$ cat src/rtl/gen_reg_file_if.sv
// Bus bundle for gen_reg_file: function/enable/select inputs and read/flag outputs.
//   master : driver side (ALU system / testbench) - drives selects and load data
//   slave  : register file side - drives O1/O2/OVF/Z1
// clk/rst are kept as plain module ports.
interface gen_reg_file_if #(
  parameter int WIDTH = 8,
  parameter int NREGS = 8
);
  localparam int SW = $clog2(NREGS);

  logic [2:0]       FunSel;
  logic [NREGS-1:0] RegSel;
  logic [SW-1:0]    SrcSel;
  logic [WIDTH-1:0] I;
  logic [SW-1:0]    O1Sel;
  logic [SW-1:0]    O2Sel;
  logic [WIDTH-1:0] O1;
  logic [WIDTH-1:0] O2;
  logic             OVF;
  logic             Z1;

  modport master (
    output FunSel, RegSel, SrcSel, I, O1Sel, O2Sel,
    input  O1, O2, OVF, Z1
  );

  modport slave (
    input  FunSel, RegSel, SrcSel, I, O1Sel, O2Sel,
    output O1, O2, OVF, Z1
  );
endinterface

$ cat src/rtl/gen_reg_file.sv
// gen_reg_file: NREGS x WIDTH register file with a per-cycle function applied
// to every register enabled in RegSel, two combinational read ports and a
// registered one-cycle overflow pulse.
//   CLK  : rising-edge clock
//   RST  : asynchronous active-high reset, loads RESET_VAL, clears OVF
//   bus  : gen_reg_file_if.slave (FunSel, RegSel, SrcSel, I, O1Sel, O2Sel -> O1, O2, OVF, Z1)
// FunSel: 000 hold, 001 clear, 010 load I, 011 inc, 100 dec, 101 shl, 110 shr,
//         111 copy from SrcSel (pre-edge value).
// Optional: define GEN_REG_FILE_BYPASS_EN to forward I to O1/O2 (and Z1)
// combinationally when a load targets the register being read.

// One register: next-value / overflow-event logic plus the storage flop.
module gen_reg_file_cell #(
  parameter int               WIDTH     = 8,
  parameter int               SATURATE  = 0,
  parameter logic [WIDTH-1:0] RESET_VAL = '0
) (
  input  logic             clk,
  input  logic             rst,
  input  logic             en,
  input  logic [2:0]       fun,
  input  logic [WIDTH-1:0] ld,
  input  logic [WIDTH-1:0] src,
  output logic [WIDTH-1:0] q,
  output logic             evt
);
  localparam logic [WIDTH-1:0] ONE = WIDTH'(1);

  logic [WIDTH-1:0] nxt;

  always_comb begin
    nxt = q;
    evt = 1'b0;
    case (fun)
      3'b001: nxt = '0;
      3'b010: nxt = ld;
      3'b011: begin
        if (&q) begin
          evt = 1'b1;
          nxt = (SATURATE != 0) ? q : '0;
        end else begin
          nxt = q + ONE;
        end
      end
      3'b100: begin
        if (q == '0) begin
          evt = 1'b1;
          nxt = (SATURATE != 0) ? q : '1;
        end else begin
          nxt = q - ONE;
        end
      end
      3'b101: begin
        evt = q[WIDTH-1];
        nxt = {q[WIDTH-2:0], 1'b0};
      end
      3'b110: begin
        evt = q[0];
        nxt = {1'b0, q[WIDTH-1:1]};
      end
      3'b111: nxt = src;
      default: nxt = q;
    endcase
    // disabled registers hold and never report an event
    if (!en) begin
      nxt = q;
      evt = 1'b0;
    end
  end

  always_ff @(posedge clk or posedge rst) begin
    if (rst) q <= RESET_VAL;
    else     q <= nxt;
  end
endmodule

module gen_reg_file #(
  parameter int          WIDTH     = 8,
  parameter int          NREGS     = 8,
  parameter int          SATURATE  = 0,
  parameter logic [31:0] RESET_VAL = '0
) (
  input  logic           CLK,
  input  logic           RST,
  gen_reg_file_if.slave  bus
);
  logic [NREGS-1:0][WIDTH-1:0] regs;
  logic [NREGS-1:0]            evt;
  logic [WIDTH-1:0]            src;
  logic [WIDTH-1:0]            o1;
  logic [WIDTH-1:0]            o2;
  logic                        ovf;

  // copy source taken from pre-edge contents, so an enabled source rewrites itself
  assign src = regs[bus.SrcSel];

  for (genvar k = 0; k < NREGS; k++) begin : g_reg
    gen_reg_file_cell #(
      .WIDTH    (WIDTH),
      .SATURATE (SATURATE),
      .RESET_VAL(RESET_VAL[WIDTH-1:0])
    ) u_cell (
      .clk(CLK),
      .rst(RST),
      .en (bus.RegSel[k]),
      .fun(bus.FunSel),
      .ld (bus.I),
      .src(src),
      .q  (regs[k]),
      .evt(evt[k])
    );
  end

  // one-cycle pulse: reflects only the most recent edge
  always_ff @(posedge CLK or posedge RST) begin
    if (RST) ovf <= 1'b0;
    else     ovf <= |evt;
  end

`ifdef GEN_REG_FILE_BYPASS_EN
  always_comb begin
    o1 = regs[bus.O1Sel];
    o2 = regs[bus.O2Sel];
    if (bus.FunSel == 3'b010 && bus.RegSel[bus.O1Sel]) o1 = bus.I;
    if (bus.FunSel == 3'b010 && bus.RegSel[bus.O2Sel]) o2 = bus.I;
  end
`else
  assign o1 = regs[bus.O1Sel];
  assign o2 = regs[bus.O2Sel];
`endif

  assign bus.O1  = o1;
  assign bus.O2  = o2;
  assign bus.Z1  = (o1 == '0);
  assign bus.OVF = ovf;
endmodule

$ cat src/flat_wrapper.sv
// flat-port wrapper written by rule: the top's interface ports become plain ports
module gen_reg_file_flat 
#(
  parameter int          WIDTH     = 8,
  parameter int          NREGS     = 8,
  parameter int          SATURATE  = 0,
  parameter logic [31:0] RESET_VAL = '0
)
  (CLK, RST, bus_FunSel, bus_RegSel, bus_SrcSel, bus_I, bus_O1Sel, bus_O2Sel, bus_O1, bus_O2, bus_OVF, bus_Z1);
  gen_reg_file_if #(.WIDTH(WIDTH), .NREGS(NREGS)) bus_i ();
  input  logic CLK;
  input  logic RST;
  input wire logic [$bits(bus_i.FunSel)-1:0] bus_FunSel;
  input wire logic [$bits(bus_i.RegSel)-1:0] bus_RegSel;
  input wire logic [$bits(bus_i.SrcSel)-1:0] bus_SrcSel;
  input wire logic [$bits(bus_i.I)-1:0] bus_I;
  input wire logic [$bits(bus_i.O1Sel)-1:0] bus_O1Sel;
  input wire logic [$bits(bus_i.O2Sel)-1:0] bus_O2Sel;
  output wire logic [$bits(bus_i.O1)-1:0] bus_O1;
  output wire logic [$bits(bus_i.O2)-1:0] bus_O2;
  output wire logic [$bits(bus_i.OVF)-1:0] bus_OVF;
  output wire logic [$bits(bus_i.Z1)-1:0] bus_Z1;
  assign bus_i.FunSel = bus_FunSel;
  assign bus_i.RegSel = bus_RegSel;
  assign bus_i.SrcSel = bus_SrcSel;
  assign bus_i.I = bus_I;
  assign bus_i.O1Sel = bus_O1Sel;
  assign bus_i.O2Sel = bus_O2Sel;
  assign bus_O1 = bus_i.O1;
  assign bus_O2 = bus_i.O2;
  assign bus_OVF = bus_i.OVF;
  assign bus_Z1 = bus_i.Z1;
  gen_reg_file #(.WIDTH(WIDTH), .NREGS(NREGS), .SATURATE(SATURATE), .RESET_VAL(RESET_VAL)) u_core (.CLK(CLK), .RST(RST), .bus(bus_i));
endmodule
$ cat config.mk
export PLATFORM = asap7
export DESIGN_NAME = gen_reg_file_flat
export DESIGN_NICKNAME = d
export VERILOG_FILES = /design/src/rtl/gen_reg_file_if.sv /design/src/rtl/gen_reg_file.sv /design/src/flat_wrapper.sv
export SDC_FILE = /design/constraint.sdc
export NUM_CORES = 1
export LEC_CHECK = 0
export BUFFER_PORTS_ARGS = -buffer_cell BUFx4_ASAP7_75t_R
export CAP_MARGIN = 15
export CELL_PAD_IN_SITES_DETAIL_PLACEMENT = 1
export CELL_PAD_IN_SITES_GLOBAL_PLACEMENT = 2
export CORE_ASPECT_RATIO = 0.8
export CORE_MARGIN = 1
export CORE_UTILIZATION = 35
export CORNER = BC
export DETAILED_ROUTE_END_ITERATION = 16
export GPL_TIMING_DRIVEN = 0
export PLACE_DENSITY = 0.81
export SLEW_MARGIN = 20
export SYNTH_ARGS = -nofsm -noshare
export SYNTH_HDL_FRONTEND = slang
export SYNTH_SLANG_ARGS = --single-unit
$ cat constraint.sdc
# times in ps, capacitances in fF
create_clock -name CLK -period 520 [get_ports CLK]
set_clock_uncertainty 10 [all_clocks]
set_input_delay 104 -clock CLK [delete_from_list [all_inputs] [get_ports CLK]]
set_output_delay 104 -clock CLK [all_outputs]
set_load 2 [all_outputs]
==> impl_metrics.py, run 1 <==
metrics = {
    "drt": {
        "drt_iter0_drc": 357,
        "vias": 13650,
        "drc": 0,
        "first_pass_iters": 4,
        "wl_um": 5712,
        "m4_length_um": 943,
        "wire_per_inst_um": 4.071,
        "final_antenna_net_count": 0,
        "wl_m2_um": 2087,
        "viasPerCell": 9.729,
        "m3_length_um": 2528,
    },
    "placement": {
        "dp_hpwl_um": 4111,
        "port_buffers": 40,
        "place_congestion": 0.6638,
    },
    "timing": {
        "drv_slew": 0,
        "setup_tns_ps": 0,
        "grt_setup_unrepaired": "false",
        "finalCritPeriodShare_pct": 76.90,
        "max-slew-margin-rel_pct": 64.18,
        "fin_crit_ps": 399.9,
        "whs_ps": 43.68,
        "worst_pin_slew_ps": 114.6,
        "setup_violations": 0,
        "fmax_mhz": 2501,
        "hold_viol_final": 0,
    },
    "synthesis": {
        "yosys_warnings": 1,
        "synthArstFlopShare_pct": 100.0,
        "yosys-top-cells-count": "OA211x2, NAND2x1, BUFx2",
        "syn_area_um2": 131.8,
        "synthTopCellsByArea": "DFFASRHQNx1, OA211x2, NAND2x1",
        "synth_cells": 1155,
        "yosysSeqAreaShare_pct": 18.69,
        "yosysMostFrequentCell": "OA211x2",
        "ys_ff_latch": 65,
        "syn_avg_cell_area_um2": 0.1141,
        "synth_cell_types": 40,
        "synth_top_area_share_pct": 18.69,
        "ys.flop_type": "DFFASRHQNx1",
        "yosysTopAreaCell": "DFFASRHQNx1",
    },
    "clock_network": {
        "tritoncts": "built",
        "clk_latency_ps": 44,
        "cts_setup_buffers": 0,
        "cts.repair.resized": 0,
        "path_clk_slew_ps": 13,
        "numCtsBuffers": 9,
        "clockBufferDepth": 2,
        "cts-hold-fix-buffers": 0,
        "h-tree-depth": 3,
        "cts_sinks": 65,
        "cts_root_buffer": "BUFx8",
    },
    "worst_hold_path": {
        "hold_path_end": "u_core.g_reg[4].u_cell.q[3]$_DFFE_PP0P_",
        "whs_path_depth": 2,
        "hp-class": "register to register",
        "hp-start": "u_core.g_reg[4].u_cell.q[3]$_DFFE_PP0P_",
    },
    "final_layout": {
        "nets": 1302,
        "multi_input_area_um2": 92.12,
        "regArea_um2": 24.64,
        "fill_cells": 2392,
        "n_antenna_cell": 0,
        "areaGrowthSynthToFinish_pct": 10.43,
        "drive_above_1_share_pct": 41.35,
    },
    "power": {
        "p_seq_share_pct": 21.5,
        "peakVddDrop_mv": 2.783,
        "p_leak_nw": 83.68,
        "p_switching_mw": 0.5502,
        "power_density_nw_per_um2": 8386,
        "p_int_mw": 0.6705,
        "swShare_pct": 45.07,
        "clkPwrFrac_pct": 16.7,
        "p_comb_share_pct": 61.8,
    },
    "global_routing": {
        "grt_pass1_wl_um": 7811,
        "overflow": 0,
        "grt_usage_pct": 14.67,
        "grt_pass1_vias": 11470,
        "grt_max_degree": 30,
    },
    "floorplanning": {
        "fp.dieArea_um2": 458.7,
        "num_io_pins": 48,
        "core_area_um2": 368.3,
        "die_x_um": 23.70,
        "start_util_pct": 35.79,
        "die_h_um": 19.36,
        "rows": 63,
    },
    "worst_setup_path": {
        "required_ps": 406,
        "worstRegToRegCells": 6,
        "rrSetupSlack_ps": 250,
        "cp-startpoint": "bus_O1Sel[1]",
        "startpoint_type": "input pin",
        "critical_path_arrival_ps": 286,
        "crit_fanout": 10,
        "rr_endpoint": "u_core.bus.OVF$_DFF_PP0_",
        "r2r-start": "u_core.g_reg[7].u_cell.q[1]$_DFFE_PP0P_",
        "critical_path_class": "input pin to output pin",
        "endpoint_kind": "output pin",
    },
    "job": {
        "drv_cap": 0,
    },
    "run_status": {
        "run_status": "complete, no violations",
    },
}
-- sequential cells by signal, indices dropped and copies added, names as in the netlist --
name and cells:
u_core.g.u_cell.q 64, u_core.bus.OVF 1
-- power groups by stage --
stage / registers (mW) / clock network, mW / logic (mW)
2_1_floorplan: 0.257 / 0 / 0.594
3_3_place_gp: 0.266 / 0 / 0.733
3_5_place_dp: 0.265 / 0 / 0.739
4_1_cts: 0.261 / 0.204 / 0.740
5_1_grt: 0.264 / 0.211 / 0.771
6_report: 0.262 / 0.203 / 0.755
-- metal layers --
| metal | vias to the layer above | track usage [%] |
|---|---|---|
| M7 | - | 0 |
| M2 | 7710 | 34.28 |
| M4 | 119 | 6.935 |
| M5 | 2 | 3.045 |
| M3 | 1358 | 27.51 |
| M1 | 4461 | - |
| M6 | 0 | 0 |
-- cell type report --
type / count / share of cell area (%)
Tap cell: 126 / 2.524
Inverter: 100 / 3.035
Timing Repair Buffer: 42 / 3.245
Multi-Input combinational cell: 855 / 63.28
Clock buffer: 13 / 1.573
Clock inverter: 3 / 0.1703
Tie cell: 65 / 1.953
Buffer: 134 / 7.292
Sequential cell: 65 / 16.93
-- cell usage in the layout (no fill, tap or decap), types with 12 or more instances in the layout --
master and n:
NAND2x1 129, OR2x2 14, OA22x2 14, DFFASRHQNx1 65
INVx1 97, OR3x1 95, AOI22x1 22, OA211x2 140
NOR2x1 15, XNOR2x2 12, AND2x2 35, OR4x1 26
AND5x1 12, AOI21x1 17, BUFx2 101, AO21x1 51
AO32x1 22, BUFx3 27, TIEHIx1 65, OAI22x1 37
AO221x1 28, BUFx4 40, OA21x2 98, AND3x1 26
-- critical path: stages --
cell     delay (ps)
BUFx4            19
INVx1            15
BUFx2            25
OA211x2          29
OR3x1            20
AND2x2           17
OR4x1            26
NOR2x1            8
BUFx4            19
-- cell families (layout without fill, tap and decap cells) --
logic type      count (synthesis)  in the layout  synth area share (%)
other cells                     1             65               0.03318
compound gates                461            461                 41.64
xor+xnor                       15             15                 1.825
buf+inv                       234            292                 11.39
simple gates                  379            379                 26.41
flops                          65             65                 18.69
-- worst max path at each step --
stage | to | slack, ps | cells after the start
2_1_floorplan | bus_Z1 | 148 | 8
6_report | bus_Z1 | 120 | 9
3_3_place_gp | bus_Z1 | 123 | 9
4_1_cts | bus_Z1 | 123 | 9
5_1_grt | bus_Z1 | 117 | 9
3_5_place_dp | bus_Z1 | 124 | 9
-- stage by stage --
stage / utilization [%] / total power, mW / setup WS [ps] / cells / instance area (µm²)
3_5_place_dp: 38.83 / 1.004 / 123.8 / 1387 / 143.0
4_1_cts: 39.52 / 1.206 / 123.3 / 1403 / 145.6
6_report: 39.52 / 1.221 / 120.1 / 1403 / 145.6
2_1_floorplan: - / 0.8511 / 148.5 / 1219 / 134.6
3_3_place_gp: 38.65 / 0.9989 / 122.8 / 1385 / 142.4
5_1_grt: 39.52 / 1.246 / 117.4 / 1403 / 145.6
(Power assumes the default switching activity.)
==> run 2, diff against run 1 <==
Settings changed: ABC_AREA set to 1, PLACE_DENSITY 0.81 to 0.82.
Clock period 520 ps to 388 ps, I/O delays scaled along.
==> run 2 against run 1 <==
  * Core utilization shrank 0.74 points
  * Die area grew 13%
  * Non-clock buffer count down 13
  * Sequential cell count is the same
  * Worst setup slack worse by 71 ps
  * Sequential power up 18%
  * Clock power rose by 31%
  * Power is 21% higher
==> impl_metrics.py, run 2 <==
metrics = {
    "worst_setup_path": {
        "path_delay_family": "buffers and inverters",
        "critical_path_class": "input pin to output pin",
        "slowest_delay_ps": 25,
        "rrSetupSlack_ps": 132,
        "crit_fanout": 10,
        "path_cells": "BUFx3 -> INVx1 -> BUFx3 -> AO21x1 -> AOI21x1 -> OAI21x1 -> NAND2x1 -> NOR2x1 -> NAND2x1 -> NOR2x1 -> BUFx4",
        "startpoint_type": "input pin",
        "critPathSlowestCell": "BUFx3",
        "required_ps": 300,
        "endpoint_kind": "output pin",
        "cp_num_buf_inv": 4,
        "critical_path_arrival_ps": 251,
    },
    "job": {
        "drv_cap": 0,
    },
    "floorplanning": {
        "die_x_um": 25.24,
        "core_area_um2": 425.3,
        "num_io_pins": 48,
        "die_h_um": 20.59,
        "fp.dieArea_um2": 519.7,
        "start_util_pct": 35.55,
        "rows": 68,
    },
    "synthesis": {
        "yosysMostFrequentCell": "NOR2x1",
        "yosysTopAreaCell": "DFFASRHQNx1",
        "synthArstFlopShare_pct": 100.0,
        "yosys_warnings": 1,
        "ys.flop_type": "DFFASRHQNx1",
        "synth_cells": 1405,
        "syn_area_um2": 151.2,
        "synth_cell_types": 36,
        "yosysSeqAreaShare_pct": 16.30,
        "syn_avg_cell_area_um2": 0.1076,
        "yosys-top-cells-count": "NOR2x1, AO21x1, NAND2x1",
        "synth_top_area_share_pct": 16.30,
        "ys_ff_latch": 65,
        "synthTopCellsByArea": "DFFASRHQNx1, NOR2x1, AO21x1",
    },
    "clock_network": {
        "cts_sinks": 65,
        "cts.repair.resized": 0,
        "path_clk_slew_ps": 14,
        "numCtsBuffers": 9,
        "cts-hold-fix-buffers": 0,
        "h-tree-depth": 3,
        "tritoncts": "built",
        "clockBufferDepth": 2,
        "cts_root_buffer": "BUFx8",
        "clk_latency_ps": 45,
        "cts_setup_buffers": 0,
    },
    "power": {
        "p_leak_nw": 91.97,
        "peakVddDrop_mv": 2.422,
        "power_mw": 1.481,
        "power_density_nw_per_um2": 8980,
    },
    "placement": {
        "dp_hpwl_um": 4303,
        "place_congestion": 0.6493,
        "pre_cts_ws_ps": 53.13,
        "port_buffers": 38,
    },
    "timing": {
        "fin_crit_ps": 338.7,
        "setup_violations": 0,
        "fmax_mhz": 2953,
        "max-slew-margin-rel_pct": 64.51,
        "worst_slack_ps": 49.31,
        "drv_slew": 0,
        "hold_viol_final": 0,
        "grt_setup_unrepaired": "false",
        "finalCritPeriodShare_pct": 87.29,
        "worst_pin_slew_ps": 113.6,
        "setup_tns_ps": 0,
    },
    "drt": {
        "first_pass_iters": 4,
        "vias": 13790,
        "wl_m2_um": 2272,
        "final_antenna_net_count": 0,
        "wire_per_inst_um": 3.397,
        "drc": 0,
        "wl_um": 5642,
        "drt_iter0_drc": 296,
        "m4_length_um": 786,
        "viasPerCell": 8.300,
        "m3_length_um": 2494,
    },
    "final_layout": {
        "nets": 1550,
        "largest_register": "u_core.g.u_cell.q",
        "drive_above_1_share_pct": 21.25,
        "areaGrowthSynthToFinish_pct": 9.093,
        "layout_common_cells": "NOR2x1, AO21x1, NAND2x1",
        "final_common_cell": "NOR2x1",
        "fill_cells": 2869,
        "largest_reg_flops": 64,
        "n_antenna_cell": 0,
    },
    "global_routing": {
        "grt_pass1_vias": 11740,
        "grt_max_degree": 29,
        "grt_pass1_wl_um": 7877,
        "overflow": 0,
        "grt_usage_pct": 12.94,
    },
    "run_status": {
        "run_status": "complete, no violations",
    },
    "worst_hold_path": {
        "hp-class": "input pin to asynchronous set/reset pin",
    },
}
run 2: cell types whose count changed in the layout (fill, tap and decap cells not counted), sizes merged, moves of 23 or more:
cell   delta
NOR2    +226
AO21    +141
OA211   -138
AOI21   +110
OR3      -95
OAI21    +66
OA21     -55
NAND2    +43
AND2     +32
NOR3     +31
OAI22    -30
AO221    -27
NAND3    +25
INV      +23
run 2: final timing paths:
path | cells past startpoint | start | end
setup reg to reg | 7 | u_core.g_reg[0].u_cell.q[0]$_DFFE_PP0P_ | u_core.g_reg[1].u_cell.q[0]$_DFFE_PP0P_
min in group CLK | 2 | u_core.g_reg[1].u_cell.q[1]$_DFFE_PP0P_ | u_core.g_reg[1].u_cell.q[1]$_DFFE_PP0P_
setup / recovery | 11 | bus_O1Sel[1] | bus_Z1
hold / removal | 2 | RST | u_core.g_reg[2].u_cell.q[2]$_DFFE_PP0P_
max in group asynchronous | 3 | RST | u_core.g_reg[1].u_cell.q[4]$_DFFE_PP0P_
hold reg to reg | 2 | u_core.g_reg[1].u_cell.q[1]$_DFFE_PP0P_ | u_core.g_reg[1].u_cell.q[1]$_DFFE_PP0P_
run 2: cell type report:
type / instances / area, µm² / area share (%)
tap: 136 / 3.966 / 2.404
tie: 65 / 2.843 / 1.724
buffer: 123 / 9.725 / 5.895
sequential: 65 / 24.64 / 14.94
clock buffer: 13 / 2.187 / 1.326
multi-input combinational: 1093 / 111.2 / 67.44
inverter: 123 / 5.570 / 3.376
timing repair buffer: 40 / 4.520 / 2.740
clock inverter: 3 / 0.2624 / 0.1591
run 2: kinds of logic (layout without fill, tap and decap cells):
group                  Yosys count  after routing  synth area share, %
AO/OA/AOI/OAI                  495            495                35.12
XOR/XNOR                        11             11                1.167
buffers and inverters          246            302                10.11
flip-flops                      65             65                16.30
other                            1             65              0.02893
AND/OR/NAND/NOR                587            587                37.29
run 2: metal layers:
metal | GRT usage, % | up-vias
M1 | - | 4818
M2 | 32.96 | 7889
M3 | 23.60 | 995
M4 | 5.044 | 73
M5 | 1.636 | 10
M6 | 0 | 2
M7 | 0 | -
run 2: per-stage QoR:
stage / std cells / cell area (µm²) / hold slack (ps) / utilization, %
3_5_place_dp: 1645 / 162.5 / 49.02 / 38.21
3_3_place_gp: 1643 / 161.9 / 48.13 / 38.05
5_1_grt: 1661 / 165.0 / 40.74 / 38.78
6_report: 1661 / 165.0 / 42.20 / 38.78
4_1_cts: 1661 / 165.0 / 39.18 / 38.78
2_1_floorplan: 1469 / 154.0 / 41.09 / -
run 2: power breakdown:
part | internal, mW | total [mW] | switching, mW | leakage [nW]
Clock | 0.150 | 0.266 | 0.116 | 2.11
Sequential | 0.278 | 0.309 | 0.0306 | 7.76
Combinational | 0.321 | 0.906 | 0.585 | 82.1
